The PDK used here is ASAP7 with modified .lib files: the timing, capacitance and power values were changed, while the .lef, .gds and wire RC files are unchanged. All results below are for the modified .lib, and differ from what the original PDK gives.

$ cat config.mk
export PLATFORM = asap7
export DESIGN_NAME = clk_div_monitor
export DESIGN_NICKNAME = d
export VERILOG_FILES = /design/src/rtl/clk_div_mon_pkg.sv /design/src/rtl/sync_edge_det.sv /design/src/rtl/clk_div_monitor.sv
export SDC_FILE = /design/constraint.sdc
export NUM_CORES = 1
export LEC_CHECK = 0
export BC_NLDM_LIB_FILES = /design/modified/asap7sc7p5t_AO_RVT_FF_nldm_211120.lib /design/modified/asap7sc7p5t_INVBUF_RVT_FF_nldm_220122.lib /design/modified/asap7sc7p5t_OA_RVT_FF_nldm_211120.lib /design/modified/asap7sc7p5t_SIMPLE_RVT_FF_nldm_211120.lib /design/modified/asap7sc7p5t_SEQ_RVT_FF_nldm_220123.lib
export BUFFER_PORTS_ARGS = -buffer_cell BUFx2_ASAP7_75t_R
export CAP_MARGIN = 30
export CORE_AREA = 1.2 1.2 9.1 9.3
export CORNER = BC
export CTS_CLUSTER_SIZE = 20
export DETAILED_ROUTE_END_ITERATION = 7
export DIE_AREA = 0 0 10.3 10.5
export GPL_TIMING_DRIVEN = 0
export PLACE_DENSITY = 0.81
export RECOVER_POWER = 100
export SYNTH_ARGS = -nofsm -noshare
export SYNTH_HDL_FRONTEND = slang
export SYNTH_HIERARCHICAL = 1
export SYNTH_MINIMUM_KEEP_SIZE = 0
export SYNTH_SLANG_ARGS = --single-unit
export TNS_END_PERCENT = 20
$ cat constraint.sdc
# times in ps, capacitances in fF
create_clock -name clk_in -period 1500 [get_ports clk_in]
set_clock_uncertainty 15 [all_clocks]
set_input_delay 150 -clock clk_in [delete_from_list [all_inputs] [get_ports clk_in]]
set_output_delay 150 -clock clk_in [all_outputs]
set_load 5 [all_outputs]
$ cat src/rtl/clk_div_mon_pkg.sv
// Shared types and default parameters for the divided-clock period monitor.
package clk_div_mon_pkg;

    localparam int DEF_CNT_W       = 8;
    localparam int DEF_LOCK_CNT    = 4;
    localparam int DEF_SYNC_STAGES = 2;
    localparam int ERR_W           = 8;

    typedef enum logic [1:0] {
        IDLE,
        WAIT_EDGE,
        MEASURE
    } state_t;

endpackage

$ cat src/rtl/sync_edge_det.sv
// Multi-flop synchronizer for an asynchronous clock input, followed by a
// rising-edge detector in the clk_in domain.
module sync_edge_det
    import clk_div_mon_pkg::*;
#(
    parameter int SYNC_STAGES = DEF_SYNC_STAGES
) (
    input  logic clk_in,
    input  logic reset,
    input  logic async_in,
    output logic rise
);

    logic [SYNC_STAGES-1:0] sync_q;
    logic                   prev_q;

    // NOTE: sequential state uses non-blocking assignments so every flop samples pre-edge values.
    always_ff @(posedge clk_in) begin
        if (reset) begin
            sync_q <= '0;
            prev_q <= 1'b0;
        end else begin
            sync_q <= {sync_q[SYNC_STAGES-2:0], async_in};
            prev_q <= sync_q[SYNC_STAGES-1];
        end
    end

    assign rise = sync_q[SYNC_STAGES-1] & ~prev_q;

endmodule

$ cat src/rtl/clk_div_monitor.sv
// Measures the period of mon_clk in clk_in cycles, checks it against an
// expected period with tolerance, and reports lock, errors and timeouts.
module clk_div_monitor
    import clk_div_mon_pkg::*;
#(
    parameter int CNT_W       = DEF_CNT_W,
    parameter int LOCK_CNT    = DEF_LOCK_CNT,
    parameter int SYNC_STAGES = DEF_SYNC_STAGES
) (
    input  logic             clk_in,
    input  logic             reset,
    input  logic             mon_clk,
    input  logic             enable,
    input  logic [CNT_W-1:0] exp_period,
    input  logic [3:0]       tol,
    input  logic             err_clr,
    output logic [CNT_W-1:0] meas_period,
    output logic             meas_valid,
    output logic             locked,
    output logic             period_err,
    output logic             timeout,
    output logic [ERR_W-1:0] err_cnt
);

    localparam int                 RUN_W   = $clog2(LOCK_CNT + 1);
    localparam logic [RUN_W-1:0]   RUN_MAX = RUN_W'(LOCK_CNT);
    localparam logic [CNT_W-1:0]   CNT_MAX = '1;

    state_t             state_q, state_d;
    logic [CNT_W-1:0]   cnt_q, cnt_d;
    logic [RUN_W-1:0]   run_q, run_d;
    logic [CNT_W-1:0]   meas_period_d;
    logic               meas_valid_d, locked_d, period_err_d, timeout_d;
    logic [ERR_W-1:0]   err_cnt_d;
    logic               rise;

    logic signed [CNT_W:0] diff;
    logic        [CNT_W:0] abs_diff;
    logic                  good;

    sync_edge_det #(
        .SYNC_STAGES(SYNC_STAGES)
    ) u_sync (
        .clk_in  (clk_in),
        .reset   (reset),
        .async_in(mon_clk),
        .rise    (rise)
    );

    // One extra bit keeps the signed difference exact across the full counter range.
    assign diff     = $signed({1'b0, cnt_q}) - $signed({1'b0, exp_period});
    assign abs_diff = diff[CNT_W] ? unsigned'(-diff) : unsigned'(diff);
    assign good     = abs_diff <= {{(CNT_W - 3){1'b0}}, tol};

    // NOTE: every output of this block gets a default first, so no path can infer a latch.
    always_comb begin
        state_d       = state_q;
        cnt_d         = cnt_q;
        run_d         = run_q;
        meas_period_d = meas_period;
        meas_valid_d  = 1'b0;
        locked_d      = locked;
        period_err_d  = 1'b0;
        timeout_d     = timeout;

        if (!enable) begin
            state_d   = IDLE;
            cnt_d     = '0;
            run_d     = '0;
            locked_d  = 1'b0;
            timeout_d = 1'b0;
        end else begin
            unique case (state_q)
                IDLE: state_d = WAIT_EDGE;

                WAIT_EDGE: begin
                    if (rise) begin
                        state_d   = MEASURE;
                        cnt_d     = CNT_W'(1);
                        timeout_d = 1'b0;
                    end else if (cnt_q == CNT_MAX) begin
                        // Counter parks at max; only the first arrival raises the error.
                        period_err_d = ~timeout;
                        timeout_d    = 1'b1;
                        run_d        = '0;
                        locked_d     = 1'b0;
                    end else begin
                        cnt_d = cnt_q + 1'b1;
                    end
                end

                MEASURE: begin
                    locked_d = locked | (run_q == RUN_MAX);
                    if (rise) begin
                        cnt_d         = CNT_W'(1);
                        meas_period_d = cnt_q;
                        meas_valid_d  = 1'b1;
                        if (good) begin
                            if (run_q != RUN_MAX) run_d = run_q + 1'b1;
                        end else begin
                            run_d        = '0;
                            locked_d     = 1'b0;
                            period_err_d = 1'b1;
                        end
                    end else if (cnt_q == CNT_MAX) begin
                        state_d      = WAIT_EDGE;
                        timeout_d    = 1'b1;
                        period_err_d = 1'b1;
                        run_d        = '0;
                        locked_d     = 1'b0;
                    end else begin
                        cnt_d = cnt_q + 1'b1;
                    end
                end

                default: state_d = IDLE;
            endcase
        end
    end

    // The error counter tracks the registered period_err pulse one cycle later.
    always_comb begin
        err_cnt_d = err_cnt;
        if (err_clr) begin
            err_cnt_d = period_err ? ERR_W'(1) : '0;
        end else if (period_err && (err_cnt != '1)) begin
            err_cnt_d = err_cnt + 1'b1;
        end
    end

    always_ff @(posedge clk_in) begin
        if (reset) begin
            state_q     <= IDLE;
            cnt_q       <= '0;
            run_q       <= '0;
            meas_period <= '0;
            meas_valid  <= 1'b0;
            locked      <= 1'b0;
            period_err  <= 1'b0;
            timeout     <= 1'b0;
            err_cnt     <= '0;
        end else begin
            state_q     <= state_d;
            cnt_q       <= cnt_d;
            run_q       <= run_d;
            meas_period <= meas_period_d;
            meas_valid  <= meas_valid_d;
            locked      <= locked_d;
            period_err  <= period_err_d;
            timeout     <= timeout_d;
            err_cnt     <= err_cnt_d;
        end
    end

endmodule

$ cat asap7_excerpts/config.mk
# From asap7/config.mk (excerpt)
# A value set with ?= is a default, which the design's own settings replace.
export DONT_USE_CELLS          = *x1p*_ASAP7* *xp*_ASAP7*
export DONT_USE_CELLS          += SDF* ICG*
export IO_PLACER_H             ?= M4
export IO_PLACER_V             ?= M5
export MIN_ROUTING_LAYER       ?= M2
export MIN_CLK_ROUTING_LAYER   ?= M4
export MAX_ROUTING_LAYER       ?= M7
$ cat asap7_excerpts/tech.lef
# From asap7/lef/asap7_tech_1x_201209.lef (excerpt)
LAYER M2
  TYPE ROUTING ;
  DIRECTION HORIZONTAL ;
  WIDTH 0.018 ;
  PITCH 0.045 0.036 ;
END M2
LAYER M3
  TYPE ROUTING ;
  DIRECTION VERTICAL ;
  PITCH 0.036 ;
  WIDTH 0.018 ;
END M3
LAYER M4
  TYPE ROUTING ;
  DIRECTION HORIZONTAL ;
  PITCH 0.048 ;
  WIDTH 0.024 ;
END M4
LAYER M5
  TYPE ROUTING ;
  DIRECTION VERTICAL ;
  PITCH 0.048 ;
  WIDTH 0.024 ;
END M5
LAYER M6
  TYPE ROUTING ;
  DIRECTION HORIZONTAL ;
  PITCH 0.064 ;
  WIDTH 0.032 ;
END M6
LAYER M7
  TYPE ROUTING ;
  DIRECTION VERTICAL ;
  PITCH 0.064 ;
  WIDTH 0.032 ;
  TYPE ROUTING ;
  DIRECTION VERTICAL ;
END M7
# From asap7/lef/asap7sc7p5t_28_R_1x_220121a.lef (excerpt)
SITE asap7sc7p5t
  CLASS CORE ;
  SIZE 0.054 BY 0.270 ;
END asap7sc7p5t
$ cat asap7_excerpts/setRC.tcl
# From asap7/setRC.tcl (excerpt)
# kohm/um and fF/um, for estimates until the routed wires are extracted.
set_layer_rc -layer M2 -resistance 4.62311E-02 -capacitance 1.84542E-01
set_layer_rc -layer M3 -resistance 3.63251E-02 -capacitance 1.53955E-01
set_layer_rc -layer M4 -resistance 2.03083E-02 -capacitance 1.89434E-01
set_layer_rc -layer M5 -resistance 1.93005E-02 -capacitance 1.71593E-01
set_layer_rc -layer M6 -resistance 1.18619E-02 -capacitance 1.76146E-01
set_layer_rc -layer M7 -resistance 1.25311E-02 -capacitance 1.47030E-01
set_wire_rc -signal -resistance 3.23151E-02 -capacitance 1.73323E-01
set_wire_rc -clock -resistance 5.13971E-02 -capacitance 1.44549E-01
$ cat asap7_excerpts/modified/cells.lib
/* Modified .lib (not the original ASAP7 values) */
/* An excerpt, not the whole library; the values are the modified ones that the flow read. Cells:
   for some kinds of gate, the type with the most instances after synthesis (run 1). It also covers
   part of the worst setup path after layout (run 1). Delay tables are given for some arcs of that
   path, cut to the rows and columns near its slews and loads. Where several tables fit an arc's
   edges, the slowest sets its delay; tables that set no delay on this path are left out. Further
   tables are examples, with their first few index points only. Units and nominal conditions, the
   same in each file, are given once. Everything else is left out. */
/* /design/modified/asap7sc7p5t_AO_RVT_FF_nldm_211120.lib (modified) */
library (asap7sc7p5t_AO_RVT_FF_nldm_211120) {
  delay_model : table_lookup;
  capacitive_load_unit (1,ff);
  leakage_power_unit : "1pW";
  time_unit : "1ps";
  voltage_unit : "1V";
  nom_voltage : 0.77;
  lu_table_template (delay_template_7x7_x1) {
    variable_1 : input_net_transition;
    variable_2 : total_output_net_capacitance;
  }
  cell (AO21x1_ASAP7_75t_R) {
    area : 0.08748;
    leakage_power () {
      value : 56.5904;
    }
    pin (Y) {
      direction : output;
      function : "(A1 * A2) + (B)";
      max_capacitance : 46.08;
    }
    pin (A1) {
      direction : input;
      capacitance : 0.576607;
    }
    pin (A2) {
      direction : input;
      capacitance : 0.589781;
    }
    pin (B) {
      direction : input;
      capacitance : 0.590051;
    }
  }
  cell (AO22x2_ASAP7_75t_R) {
    area : 0.1458;
    pin (Y) {
      direction : output;
      function : "(A1 * A2) + (B1 * B2)";
      max_capacitance : 92.16;
      timing () {
        related_pin : "A1";
        timing_sense : positive_unate;
        timing_type : combinational;
        when : "(A2 * !B1 * !B2)";
        cell_rise (delay_template_7x7_x1) {
          index_1 ("10, 20, 40, 80");
          index_2 ("1.44, 2.88, 5.76");
          values ( \
            "22.5951, 25.8678, 31.4921", \
            "25.0253, 28.2952, 33.9063", \
            "28.8365, 32.1622, 37.8022", \
            "34.4055, 37.8257, 43.6037" \
          );
        }
      }
    }
    pin (A1) {
      direction : input;
      capacitance : 0.532615;
    }
    pin (A2) {
      direction : input;
      capacitance : 0.578872;
    }
    pin (B1) {
      direction : input;
      capacitance : 0.566724;
    }
    pin (B2) {
      direction : input;
      capacitance : 0.603352;
    }
  }
}
/* /design/modified/asap7sc7p5t_INVBUF_RVT_FF_nldm_220122.lib (modified) */
library (asap7sc7p5t_INVBUF_RVT_FF_nldm_211120) {
  lu_table_template (delay_template_7x7_x1) {
    variable_1 : input_net_transition;
    variable_2 : total_output_net_capacitance;
  }
  cell (BUFx2_ASAP7_75t_R) {
    area : 0.0729;
    leakage_power () {
      value : 30.4425;
    }
    pin (Y) {
      direction : output;
      function : "A";
      max_capacitance : 92.16;
      timing () {
        related_pin : "A";
        timing_sense : positive_unate;
        timing_type : combinational;
        cell_fall (delay_template_7x7_x1) {
          index_1 ("5, 10");
          index_2 ("2.88, 5.76, 11.52");
          values ( \
            "18.1024, 22.5284, 30.5811", \
            "20.0043, 24.3963, 32.4466" \
          );
        }
      }
    }
    pin (A) {
      direction : input;
      capacitance : 0.473174;
    }
  }
  cell (INVx1_ASAP7_75t_R) {
    area : 0.04374;
    leakage_power () {
      value : 12.068;
    }
    pin (Y) {
      direction : output;
      function : "!A";
      max_capacitance : 46.08;
      timing () {
        related_pin : "A";
        timing_sense : negative_unate;
        timing_type : combinational;
        cell_fall (delay_template_7x7_x1) {
          index_1 ("80, 160");
          index_2 ("0.72, 1.44");
          values ( \
            "16.1325, 22.9697", \
            "19.5209, 28.6408" \
          );
        }
      }
    }
    pin (A) {
      direction : input;
      capacitance : 0.704227;
    }
  }
}
/* /design/modified/asap7sc7p5t_OA_RVT_FF_nldm_211120.lib (modified) */
library (asap7sc7p5t_OA_RVT_FF_nldm_211120) {
  lu_table_template (delay_template_7x7_x1) {
    variable_1 : input_net_transition;
    variable_2 : total_output_net_capacitance;
  }
  cell (OA211x2_ASAP7_75t_R) {
    area : 0.11664;
    leakage_power () {
      value : 60.4285;
    }
    pin (Y) {
      direction : output;
      function : "(A1 * B * C) + (A2 * B * C)";
      max_capacitance : 92.16;
    }
    pin (A1) {
      direction : input;
      capacitance : 0.432933;
    }
    pin (A2) {
      direction : input;
      capacitance : 0.456335;
    }
    pin (B) {
      direction : input;
      capacitance : 0.349614;
    }
    pin (C) {
      direction : input;
      capacitance : 0.357809;
    }
  }
  cell (OAI21x1_ASAP7_75t_R) {
    area : 0.11664;
    pin (Y) {
      direction : output;
      function : "(!A1 * !A2) + (!B)";
      max_capacitance : 46.08;
      timing () {
        related_pin : "A1";
        timing_sense : negative_unate;
        timing_type : combinational;
        cell_rise (delay_template_7x7_x1) {
          index_1 ("10, 20, 40");
          index_2 ("1.44, 2.88, 5.76, 11.52");
          values ( \
            "11.6763, 15.6177, 23.3734, 38.971", \
            "14.813, 19.035, 26.8539, 42.2773", \
            "19.1778, 24.5967, 33.7409, 49.2325" \
          );
        }
      }
    }
    pin (A1) {
      direction : input;
      capacitance : 0.991368;
    }
    pin (A2) {
      direction : input;
      capacitance : 0.863136;
    }
    pin (B) {
      direction : input;
      capacitance : 1.10311;
    }
  }
}
/* /design/modified/asap7sc7p5t_SIMPLE_RVT_FF_nldm_211120.lib (modified) */
library (asap7sc7p5t_SIMPLE_RVT_FF_nldm_250407) {
  lu_table_template (delay_template_7x7) {
    variable_1 : input_net_transition;
    variable_2 : total_output_net_capacitance;
  }
  power_lut_template (power_template_7x7) {
    variable_1 : input_transition_time;
    variable_2 : total_output_net_capacitance;
  }
  cell (AND2x2_ASAP7_75t_R) {
    area : 0.08748;
    cell_leakage_power : 56.6615;
    leakage_power () {
      value : 56.6615;
    }
    pin (Y) {
      direction : output;
      function : "(A * B)";
      max_capacitance : 92.16;
    }
    pin (A) {
      direction : input;
      capacitance : 0.610769;
    }
    pin (B) {
      direction : input;
      capacitance : 0.623172;
    }
  }
  cell (AND4x1_ASAP7_75t_R) {
    area : 0.10206;
    pin (Y) {
      direction : output;
      function : "(A * B * C * D)";
      max_capacitance : 46.08;
      timing () {
        related_pin : "D";
        timing_sense : positive_unate;
        timing_type : combinational;
        cell_fall (delay_template_7x7) {
          index_1 ("20, 40, 80");
          index_2 ("0.72, 1.44");
          values ( \
            "33.0672, 37.0454", \
            "41.6323, 45.7756", \
            "53.3549, 57.7317" \
          );
        }
      }
    }
    pin (A) {
      direction : input;
      capacitance : 0.710197;
    }
    pin (B) {
      direction : input;
      capacitance : 0.662968;
    }
    pin (C) {
      direction : input;
      capacitance : 0.66108;
    }
    pin (D) {
      direction : input;
      capacitance : 0.68046;
    }
  }
  cell (FAx1_ASAP7_75t_R) {
    area : 0.20412;
    pin (CON) {
      direction : output;
      function : "(!A * !B) + (!A * !CI) + (!B * !CI)";
      max_capacitance : 46.08;
      timing () {
        related_pin : "CI";
        timing_sense : negative_unate;
        timing_type : combinational;
        when : "(!A * B)";
        cell_rise (delay_template_7x7) {
          index_1 ("10, 20, 40");
          index_2 ("2.88, 5.76");
          values ( \
            "48.3726, 75.7911", \
            "53.9945, 81.5131", \
            "65.6148, 93.1463" \
          );
        }
      }
    }
    pin (SN) {
      direction : output;
      function : "(A * B * !CI) + (A * !B * CI) + (!A * B * CI) + (!A * !B * !CI)";
      max_capacitance : 46.08;
    }
    pin (A) {
      direction : input;
      capacitance : 2.47237;
    }
    pin (B) {
      direction : input;
      capacitance : 2.7128;
    }
    pin (CI) {
      direction : input;
      capacitance : 1.99806;
    }
  }
  cell (MAJx2_ASAP7_75t_R) {
    area : 0.13122;
    cell_leakage_power : 66.1915;
    leakage_power () {
      value : 66.1915;
    }
    pin (Y) {
      direction : output;
      function : "(A * B) + (A * C) + (B * C)";
      max_capacitance : 92.16;
    }
    pin (A) {
      direction : input;
      capacitance : 0.798708;
    }
    pin (B) {
      direction : input;
      capacitance : 1.51335;
    }
    pin (C) {
      direction : input;
      capacitance : 1.30324;
    }
  }
  cell (NAND2x1_ASAP7_75t_R) {
    area : 0.08748;
    cell_leakage_power : 28.4789;
    leakage_power () {
      value : 28.4789;
    }
    pin (Y) {
      direction : output;
      function : "(!A) + (!B)";
      max_capacitance : 46.08;
      timing () {
        related_pin : "B";
        timing_sense : negative_unate;
        timing_type : combinational;
        cell_rise (delay_template_7x7) {
          index_1 ("10, 20");
          index_2 ("2.88, 5.76");
          values ( \
            "19.5852, 30.4976", \
            "24.3434, 35.2759" \
          );
        }
      }
      internal_power () {
        related_pin : "B";
        rise_power (power_template_7x7) {
          index_1 ("5, 10, 20");
          index_2 ("0.72, 1.44, 2.88");
          values ( \
            "0.183884, 0.201045, 0.216747", \
            "0.167713, 0.182602, 0.19992", \
            "0.161996, 0.170903, 0.182853" \
          );
        }
      }
    }
    pin (A) {
      direction : input;
      capacitance : 1.00345;
    }
    pin (B) {
      direction : input;
      capacitance : 1.00491;
    }
  }
  cell (NOR2x1_ASAP7_75t_R) {
    area : 0.08748;
    cell_leakage_power : 18.8079;
    leakage_power () {
      value : 18.8079;
    }
    pin (Y) {
      direction : output;
      function : "(!A * !B)";
      max_capacitance : 46.08;
      timing () {
        related_pin : "A";
        timing_sense : negative_unate;
        timing_type : combinational;
        cell_fall (delay_template_7x7) {
          index_1 ("40, 80");
          index_2 ("0.72, 1.44, 2.88");
          values ( \
            "26.4757, 32.2173, 41.727", \
            "34.4982, 41.8745, 54.4298" \
          );
        }
      }
    }
    pin (A) {
      direction : input;
      capacitance : 1.01318;
    }
    pin (B) {
      direction : input;
      capacitance : 1.0269;
    }
  }
  cell (OR3x1_ASAP7_75t_R) {
    area : 0.08748;
    cell_leakage_power : 35.6753;
    leakage_power () {
      value : 35.6753;
    }
    pin (Y) {
      direction : output;
      function : "(A) + (B) + (C)";
      max_capacitance : 46.08;
      timing () {
        related_pin : "A";
        timing_sense : positive_unate;
        timing_type : combinational;
        cell_rise (delay_template_7x7) {
          index_1 ("5, 10");
          index_2 ("0.72, 1.44");
          values ( \
            "14.479, 17.4958", \
            "16.5187, 19.5393" \
          );
        }
      }
    }
    pin (A) {
      direction : input;
      capacitance : 0.699454;
    }
    pin (B) {
      direction : input;
      capacitance : 0.65611;
    }
    pin (C) {
      direction : input;
      capacitance : 0.691507;
    }
  }
  cell (XOR2x2_ASAP7_75t_R) {
    area : 0.16038;
    cell_leakage_power : 63.088;
    leakage_power () {
      value : 63.088;
    }
    pin (Y) {
      direction : output;
      function : "(A * !B) + (!A * B)";
      max_capacitance : 92.16;
      timing () {
        related_pin : "A";
        timing_sense : non_unate;
        timing_type : combinational;
        cell_rise (delay_template_7x7) {
          index_1 ("5, 10");
          index_2 ("1.44, 2.88, 5.76");
          values ( \
            "33.3287, 37.0587, 43.4084", \
            "35.4458, 39.1818, 45.5302" \
          );
        }
      }
      internal_power () {
        related_pin : "B";
        rise_power (power_template_7x7) {
          index_1 ("5, 10");
          index_2 ("1.44, 2.88");
          values ( \
            "0.853255, 0.862167", \
            "0.845176, 0.855888" \
          );
        }
      }
    }
    pin (A) {
      direction : input;
      capacitance : 1.16512;
    }
    pin (B) {
      direction : input;
      capacitance : 1.26564;
    }
  }
}
/* /design/modified/asap7sc7p5t_SEQ_RVT_FF_nldm_220123.lib (modified) */
library (asap7sc7p5t_SEQ_RVT_FF_nldm_220123) {
  lu_table_template (delay_template_7x7) {
    variable_1 : input_net_transition;
    variable_2 : total_output_net_capacitance;
  }
  power_lut_template (passive_power_template_7x1) {
    variable_1 : input_transition_time;
  }
  cell (DFFHQNx1_ASAP7_75t_R) {
    area : 0.2916;
    leakage_power () {
      value : 57.2652;
    }
    pin (QN) {
      direction : output;
      function : "IQN";
      max_capacitance : 46.08;
      timing () {
        related_pin : "CLK";
        timing_sense : non_unate;
        timing_type : rising_edge;
        cell_rise (delay_template_7x7) {
          index_1 ("5, 10, 20");
          index_2 ("0.72, 1.44");
          values ( \
            "40.8434, 44.8743", \
            "42.7466, 46.7294", \
            "45.849, 49.8822" \
          );
        }
      }
    }
    pin (CLK) {
      direction : input;
      capacitance : 0.490689;
      internal_power () {
        when : "(!D * !QN)";
        fall_power (passive_power_template_7x1) {
          index_1 ("5, 10, 20");
          values ( \
            "0.656944, 0.651641, 0.646922" \
          );
        }
      }
    }
    pin (D) {
      direction : input;
      capacitance : 0.584069;
    }
    ff (IQN,IQNN) {
      clocked_on : "CLK";
      next_state : "!D";
    }
  }
}
Results with the modified .lib:
---- Cells and area after synthesis (run 1), for the excerpt's cell types ----
cells by type
  cell type         count  area of all instances (µm²)
  DFFHQNx1          36     10.498
  INVx1             35     1.531
  NAND2x1           24     2.100
  BUFx2             18     1.312
  OR3x1             17     1.487
  OA211x2           15     1.750
  XOR2x2            13     2.085
  AND2x2            13     1.137
  OAI21x1           11     1.283
  NOR2x1            11     0.962
  AO21x1            9      0.787
  MAJx2             7      0.919
  AND4x1            3      0.306
  FAx1              1      0.204
  AO22x2            1      0.146
  other types (25)  78     9.171
  total             292    35.677

---- Slew, load and delay along the final worst setup path (run 1) ----
Extracted parasitics: loads include the wires, and delays are computed at the effective capacitance, not at the whole load.
start of the path
  kind .................................... input port to flip-flop
  input arrival ........................... 150.0 ps
arcs
  cell type  pins     edges       wire delay to the input (ps)  input transition (ps)  fanout  load capacitance (fF)  cell delay (ps)  arrival at the output (ps)
  BUFx2      A->Y     fall->fall  0.0                           0.1                    3       2.88                   16.1             166.1
  AND2x2     B->Y     fall->fall  0.2                           12.4                   1       2.10                   34.3             200.7
  FAx1       CI->CON  fall->rise  0.1                           18.0                   2       2.97                   53.6             254.4
  INVx1      A->Y     rise->fall  0.3                           92.5                   1       1.35                   22.9             277.6
  MAJx2      C->Y     fall->fall  0.1                           31.8                   1       1.37                   46.6             324.3
  MAJx2      C->Y     fall->fall  0.1                           15.6                   6       4.70                   50.0             374.3
  OAI21x1    A1->Y    fall->rise  0.3                           32.3                   6       5.15                   28.9             403.6
  NOR2x1     A->Y     rise->fall  0.8                           42.2                   1       0.77                   27.3             431.7
  AND4x1     D->Y     fall->fall  0.1                           28.9                   1       0.85                   37.5             469.4
  OA221x2    B1->Y    fall->fall  0.1                           14.6                   3       4.15                   30.6             500.0
  NAND2x1    B->Y     fall->rise  1.2                           19.5                   4       3.41                   26.0             527.3
  AO22x2     A1->Y    rise->rise  0.2                           36.9                   1       0.76                   26.7             554.2
  AND3x2     C->Y     rise->rise  0.1                           9.5                    1       0.70                   39.5             593.8
at the end point
  arrival time ............................ 593.9 ps
  required time ........................... 1515.2 ps
  setup slack ............................. 921.3 ps

Results with the modified .lib:
==> summary.md, run 1 <==
| Metric | Value |
|---|---|
| CTS tree | `built` |
| Vias | `roughly 2.4k` |
| Final hold viol count | `0` |
| Routed Antenna Nets | `0` |
| CORE AREA | `61.31 um2` |
| Clock transition at path regs | `30 ps` |
| Top cell type's share of synthesized area | `0.2942` |
| Most common library cells after synthesis | `36 x DFFHQNx1, 35 x INVx1, 24 x NAND2x1, 18 x BUFx2, 17 x OR3x1` |
| WS Path Type | `in2reg` |
| Clock Latency Late Sink | `44 ps` |
| Seq/Total Area, Yosys | `0.2942` |
| Crit share post-route | `0.3858` |
| Routability congestion estimate from global placement | `0.5533` |
| Largest net degree at the start of global routing | `13` |
| Non-Filler Instances | `393` |
| Mapped Nets | `310` |
| Worst slew margin | `0.7108` |
| Cell mode on critical path | `MAJx2` |
| Setup-failing EPs final | `0` |
| Delay-heaviest family, CP | `simple AND/OR/NAND/NOR gates` |
| Top cells by area, synth | `DFFHQNx1 29%, NAND2x1 5.9%, XOR2x2 5.8%` |
| Crit path largest cell delay | `approximately 54 ps` |
| Arrival time at the worst endpoint | `594 ps` |
| DR WL M3 | `roughly 280 um` |
| DP Cell Count | `about 390` |
| Filler cells | `about 350` |
| Fin crit period | `a little under 600 ps` |
| IO Count | `37` |
| CTS sink cnt | `36` |
| Maximum clock rate | `approximately 1.7 GHz` |
| Buffers on Ports | `35` |
| Worst hold path type | `reg2reg` |
| Post-Synthesis Cells | `just under 300` |
| R2R Setup Slk | `about 970 ps` |
| Post-CTS Hold Buffers | `0` |
| Post-CTS resize count | `0` |
| Std cell rows | `29` |
| XOR/XNOR Fraction of Synth Area | `0.09971` |
| Routed WL | `about 570 um` |
| P_leak | `roughly 0.013 uW` |
| Initial core utilization | `0.5819` |
| WP buf/inv | `2` |
| Crit start category | `input port` |
| Max Used Layer | `M5` |
| CTS Buf Count | `5` |
| Mapped Avg Cell Area | `about 0.12 um2` |
| Slew Viols, Final | `0` |
| Layout area overhead | `13.28%` |
| DP Worst Slack | `a little under 900 ps` |
| Ys async rst share | `0` |
| Via density | `about 6.2` |
| Largest family of logic cells by synthesized area | `simple AND/OR/NAND/NOR gates` |
| Top_reg_cell synth | `DFFHQNx1` |
| Count leader, synth | `DFFHQNx1` |
| Iteration-0 DRC Markers | `just over 40` |
| Drt drc | `0` |
| Final #Nets | `352` |
| Chip Width | `10.30 um` |
| Number of setup buffers added after CTS | `0` |
| Synth Warn # | `33` |
| Per-cell routed wire length | `~1.4 um` |
| Post-detail-place hpwl | `457.1 um` |
| Post-synthesis compound-gate area fraction | `0.1982` |
| Unrepaired setup endpoints after global routing | `false` |
| DR pass1 iterations | `3` |
| Die height | `between 10 and 15 um` |
| Diode count | `0` |
| Total grt overflow | `0` |
| Synth area leader | `DFFHQNx1` |
| Crit-path cells | `BUFx2, AND2x2, FAx1, INVx1, MAJx2, MAJx2, OAI21x1, NOR2x1, AND4x1, OA221x2, NAND2x1, AO22x2, AND3x2` |
| Vias in the first global route | `roughly 2.3k` |
| H-tree level count | `2` |
| Status | `finished, final reports clean` |
| Adder-cell area share of the yosys netlist | `0.03147` |
| Power per cell area | `approximately 1500 mW/mm2` |
| #FFs+latches synth | `36` |
| Post-synthesis cell type count | `40` |
| Critical Path RT | `around 1500 ps` |
| Global-route wire length before repair | `958 um` |
| TNS Setup | `0 ps` |
| Worst-path fanout max | `6` |
| Slew @ Worst Pin | `slightly above 90 ps` |
| Final worst setup slack | `~920 ps` |
| DIE AREA | `108.2 um2` |
| Root Buffer Master | `BUFx2` |
| Clk buf depth | `2` |
| Overall routing resource usage | `0.06618` |
| Slowest CP cell | `FAx1` |
| Maxcap violations | `0` |
| Peak supply drop | `approximately 0.5 mV` |
| M2 wire length | `about 230 um` |
| Critical path capture point type | `register` |
| Layout cell share with drive strength beyond 1 | `0.4776` |
| Simple-Gate Fraction of Synth Area | `0.2664` |
| WL M4 | `between 30 and 40 um` |
| Post-Synthesis Cell Area | `35.68 um2` |
## report_power, final
part | internal, uW | switching, uW
logic | 4.74 | 5.30
registers | 32.5 | 0.110
clock network | 5.78 | 12.7
## sequential cells by signal, indices dropped and copies added, names as in the netlist
register and count:
cnt_q 8, err_cnt 8, locked 1, meas_period 8
meas_valid 1, period_err 1, run_q 3, state_q 2
timeout 1, u_sync/prev_q 1, u_sync/sync_q 2
## path summary, 6_finish.rpt
path	startpoint	to	cells after the start
max	exp_period[0]	period_err$_SDFF_PP0_	13
min	u_sync/sync_q[0]$_SDFF_PP0_	u_sync/sync_q[1]$_SDFF_PP0_	1
max reg2reg	cnt_q[0]$_SDFFE_PP0P_	period_err$_SDFF_PP0_	13
min reg2reg	u_sync/sync_q[0]$_SDFF_PP0_	u_sync/sync_q[1]$_SDFF_PP0_	1
## metal layers
layer | track usage | up-vias
M3 | 0.1361 | 91
M7 | 0 | -
M6 | 0 | 0
M1 | - | 1034
M5 | 0.02589 | 0
M4 | 0.01681 | 25
M2 | 0.1417 | 1295
## cell type report
type,count,area (um2),area share
buffer,26,2.260,0.05592
clock buffer,5,0.3645,0.009019
clock inverter,3,0.2187,0.005411
inverter,37,1.633,0.04040
multi-input combinational,193,21.20,0.5245
sequential,36,10.50,0.2597
tap,58,1.691,0.04185
timing repair buffer,35,2.552,0.06313
## cell families (layout without fill, tap and decap cells)
group / after synthesis / count (layout)
buf+inv: 63 / 106
compound gates: 60 / 60
flops: 36 / 36
xor+xnor: 22 / 22
fa+ha+maj: 8 / 8
simple gates: 103 / 103
## worst reg2reg max path: stages (launching register included)
cell      delay, ps
DFFHQNx1         46
BUFx3            24
AND2x2           42
FAx1             54
INVx1            23
MAJx2            47
MAJx2            50
OAI21x1          29
NOR2x1           28
AND4x1           38
OA221x2          31
NAND2x1          27
AO22x2           27
AND3x2           40
## metrics by stage
stage | total power, uW | area (um2) | utilization | hold WS [ps]
after CTS | 61.43 | 40.50 | 0.6606 | 34.89
after global placement | 43.93 | 39.92 | 0.6511 | 32.63
after floorplan | 41.73 | 35.68 | - | 31.15
final | 61.20 | 40.42 | 0.6592 | 34.65
after global routing | 62.77 | 40.42 | 0.6592 | 36.86
after detailed placement | 44.05 | 39.92 | 0.6511 | 33.24
## placed cells by master (no fill, tap or decap), types with 2 or more instances in the layout
| cell type | count |
|---|---|
| AND2x2 | 13 |
| AND2x4 | 3 |
| AND3x1 | 13 |
| AND4x1 | 3 |
| AO21x1 | 9 |
| AO22x1 | 2 |
| BUFx2 | 59 |
| BUFx3 | 2 |
| BUFx6f | 4 |
| DFFHQNx1 | 36 |
| INVx1 | 36 |
| INVx2 | 2 |
| MAJx2 | 7 |
| NAND2x1 | 25 |
| NOR2x1 | 11 |
| OA211x2 | 15 |
| OA21x2 | 13 |
| OA22x2 | 2 |
| OAI21x1 | 11 |
| OR2x2 | 11 |
| OR3x1 | 17 |
| OR4x1 | 3 |
| XNOR2x1 | 2 |
| XNOR2x2 | 7 |
| XOR2x2 | 13 |
Power figures use the tool's default switching activity.
==> inputs of run 2 (changes only) <==
--- a/config.mk
+++ b/config.mk
@@ -8,13 +8,13 @@
 export BC_NLDM_LIB_FILES = /design/modified/asap7sc7p5t_AO_RVT_FF_nldm_211120.lib /design/modified/asap7sc7p5t_INVBUF_RVT_FF_nldm_220122.lib /design/modified/asap7sc7p5t_OA_RVT_FF_nldm_211120.lib /design/modified/asap7sc7p5t_SIMPLE_RVT_FF_nldm_211120.lib /design/modified/asap7sc7p5t_SEQ_RVT_FF_nldm_220123.lib
 export BUFFER_PORTS_ARGS = -buffer_cell BUFx2_ASAP7_75t_R
 export CAP_MARGIN = 30
-export CORE_AREA = 1.2 1.2 9.1 9.3
+export CORE_AREA = 1.2 1.2 9.2 9.4
 export CORNER = BC
 export CTS_CLUSTER_SIZE = 20
 export DETAILED_ROUTE_END_ITERATION = 7
-export DIE_AREA = 0 0 10.3 10.5
+export DIE_AREA = 0 0 10.4 10.6
 export GPL_TIMING_DRIVEN = 0
-export PLACE_DENSITY = 0.81
+export PLACE_DENSITY = 0.8
 export RECOVER_POWER = 100
 export SYNTH_ARGS = -nofsm -noshare
 export SYNTH_HDL_FRONTEND = slang
==> constraint.sdc (replaced) <==
# times in ps, capacitances in fF
create_clock -name clk_in -period 560 [get_ports clk_in]
set_clock_uncertainty 15 [all_clocks]
set_input_delay 56 -clock clk_in [delete_from_list [all_inputs] [get_ports clk_in]]
set_output_delay 56 -clock clk_in [all_outputs]
set_load 5 [all_outputs]
Results with the modified .lib:
==> run 2 against run 1 <==
- non-clock buffer count did not move
- critical path type is now reg2reg
- global-route usage increased by 0.080 points
- design area increased by 0.14%
- largest cell class unchanged
==> summary.md, run 2 (synthesis gave the netlist of run 1 again) <==
| Metric | Value |
|---|---|
| Status | `finished, final reports clean` |
| Placed Area | `39.92 um2 (unchanged)` |
| DR WL M3 | `290 um (+4.3%)` |
| Clk buf depth | `2 (unchanged)` |
| DR pass1 iterations | `3 (unchanged)` |
| Filler cells | `363 (+3.1%)` |
| Critical Path RT | `574 ps (-941 ps)` |
| Crit start category | `register` |
| Vias | `2497 (+2.1%)` |
| CP Capture Point | `period_err$_SDFF_PP0_` |
| Slew @ Worst Pin | `91.54 ps (-0.9911 ps)` |
| Most frequent cells in the layout | `60 x BUFx2, 36 x INVx1, 36 x DFFHQNx1` |
| Per-cell routed wire length | `1.461 um (+1.4%)` |
| Arrival time at the worst endpoint | `546 ps (-47 ps)` |
| Via density | `6.354 (+2.1%)` |
| Pint | `118.2 uW (+170%)` |
| Largest registers | `cnt_q: 8 flops, err_cnt: 8 flops, meas_period: 8 flops` |
| Layout area overhead | `13.45%` |
| Buffers on Ports | `35 (unchanged)` |
| Worst slew margin | `0.7139 (+0.003097)` |
| CORE AREA | `62.15 um2 (+1.4%)` |
| Setup-failing EPs final | `0 (unchanged)` |
| H-tree level count | `2 (unchanged)` |
| Routed Antenna Nets | `0 (unchanged)` |
| Most common cell after layout, fill and taps aside | `BUFx2` |
| Post-detail-place hpwl | `467.7 um (+2.3%)` |
| Post-CTS Hold Buffers | `0 (unchanged)` |
| Initial core utilization | `0.5740 (-0.007921)` |
| Seq. cell area | `10.50 um2 (unchanged)` |
| P_leak | `0.01299 uW (+0.11%)` |
| Design area | `40.47 um2 (+0.14%)` |
| M2 wire length | `220 um (-3.5%)` |
| Power per cell area | `4046 mW/mm2 (+170%)` |
| Diode count | `0 (unchanged)` |
| Crit share post-route | `0.9505` |
| Final hold viol count | `0 (unchanged)` |
| DIE AREA | `110.2 um2 (+1.9%)` |
| Worst Hold Path Cells | `2 (+1)` |
| Final #Nets | `352 (unchanged)` |
| Iteration-0 DRC Markers | `22 (-46%)` |
| Post-CTS resize count | `0 (unchanged)` |
| Maxcap violations | `0 (unchanged)` |
| Clock share of power | `0.301 (about the same)` |
| WS Path Type | `reg2reg` |
| Seq pwr share | `0.534 (about the same)` |
| Slew Viols, Final | `0 (unchanged)` |
| Logic pwr share | `0.165 (about the same)` |
| Area of the multi-input gates | `21.26 um2 (+0.28%)` |
| Unrepaired setup endpoints after global routing | `false` |
| Clock Latency Late Sink | `43 ps (about the same)` |
| Sw Ratio | `0.2783 (-0.01800)` |
| Worst-path fanout max | `9 (+3)` |
| Fin crit period | `roughly 530 ps` |
| R2R Setup Slk | `28 ps (-940 ps)` |
| Number of setup buffers added after CTS | `0 (unchanged)` |
| Net Switching | `45.56 uW (+150%)` |
| CTS tree | `built` |
| Total grt overflow | `0 (unchanged)` |
| FF-to-FF End | `period_err$_SDFF_PP0_` |
| Global-route wire length before repair | `983 um (+2.6%)` |
| Critical path capture point type | `register` |
| Maximum clock rate | `roughly 1.9 GHz` |
| Peak supply drop | `1.177 mV (+130%)` |
| CTS sink cnt | `36 (unchanged)` |
| Drt drc | `0 (unchanged)` |
| Root Buffer Master | `BUFx2` |
| Largest net degree at the start of global routing | `12 (-1)` |
| IO Count | `37 (unchanged)` |
| Worst r2r src | `cnt_q[0]$_SDFFE_PP0P_` |
| Std cell rows | `29 (unchanged)` |
| Routed WL | `574 um (+1.4%)` |
| Worst Reg2Reg Path Length in Cells | `13 (unchanged)` |
| WL M4 | `31 um (unchanged)` |
| Layout cell share with drive strength beyond 1 | `0.4806 (+0.002985)` |
| CP startpoint | `cnt_q[0]$_SDFFE_PP0P_` |
| CTS Buf Count | `5 (unchanged)` |
| WHS | `18.02 ps (-16.64 ps)` |
| Die height | `10.60 um (+0.95%)` |
| Overall routing resource usage | `0.06698 (+0.0007994)` |
| Routability congestion estimate from global placement | `0.5536 (about the same)` |
| Clock transition at path regs | `27 ps (-3 ps)` |
| TNS Setup | `0 ps (unchanged)` |
| Chip Width | `10.40 um (+0.97%)` |
| Vias in the first global route | `2387 (+3.2%)` |
| Worst hold path type | `in2reg` |
## run 2: cell count changes in the layout (fill, tap and decap cells not counted), sizes merged
cell / delta
BUF: +1
INV: -1
## run 2: power groups by stage
stage                     logic, uW  clock network [uW]  registers [uW]
after floorplan                20.9                   0            90.9
after global placement         26.7                   0            90.9
after detailed placement       27.1                   0            90.9
after CTS                      27.1                50.9            87.4
after global routing           28.3                53.5            87.5
final                          27.0                49.3            87.4
## run 2: how the worst min path moves through the flow
stage,from,end,slack (ps)
finish,reset,u_sync/sync_q[1]$_SDFF_PP0_,18
global route,mon_clk,u_sync/sync_q[0]$_SDFF_PP0_,15
CTS,mon_clk,u_sync/sync_q[0]$_SDFF_PP0_,17
detailed placement,u_sync/sync_q[0]$_SDFF_PP0_,u_sync/sync_q[1]$_SDFF_PP0_,33
global placement,u_sync/sync_q[0]$_SDFF_PP0_,u_sync/sync_q[1]$_SDFF_PP0_,33
floorplan,u_sync/sync_q[0]$_SDFF_PP0_,u_sync/sync_q[1]$_SDFF_PP0_,31
## run 2: through the flow
stage | total power, uW | util | instances | worst slack, ps
3_5_place_dp | 118.0 | 0.6423 | 385 | 37.69
3_3_place_gp | 117.7 | 0.6423 | 385 | 39.97
6_report | 163.7 | 0.6512 | 393 | 27.69
4_1_cts | 165.4 | 0.6519 | 393 | 34.65
2_1_floorplan | 111.8 | - | 292 | 64.26
5_1_grt | 169.2 | 0.6512 | 393 | 9.528
## run 2: final cells by class
class	count	area share
clock buffer	6	0.01153
tap	58	0.04179
inverter	37	0.04035
clock inverter	2	0.003242
timing repair buffer	35	0.06304
sequential	36	0.2594
multi-input combinational	193	0.5252
buffer	26	0.05548
## run 2: layer usage
| metal | part of all wire | GRT usage | up-vias |
|---|---|---|---|
| M1 | - | - | 1033 |
| M2 | 0.38 | 0.1368 | 1345 |
| M3 | 0.51 | 0.1401 | 90 |
| M4 | 0.054 | 0.01985 | 29 |
| M5 | 0.054 | 0.02822 | 0 |
| M6 | 0 | 0 | 0 |
| M7 | 0 | 0 | - |
## run 2: worst max-delay path, stage by stage, from the launching register on
cell and delay, ps:
DFFHQNx1 44, BUFx2 28, AND2x2 45, FAx1 53
INVx1 23, MAJx2 47, MAJx2 50, OAI21x1 29
NOR2x1 27, AND4x1 37, OA221x2 32, NAND2x2 20
AO22x2 24, AND3x2 41
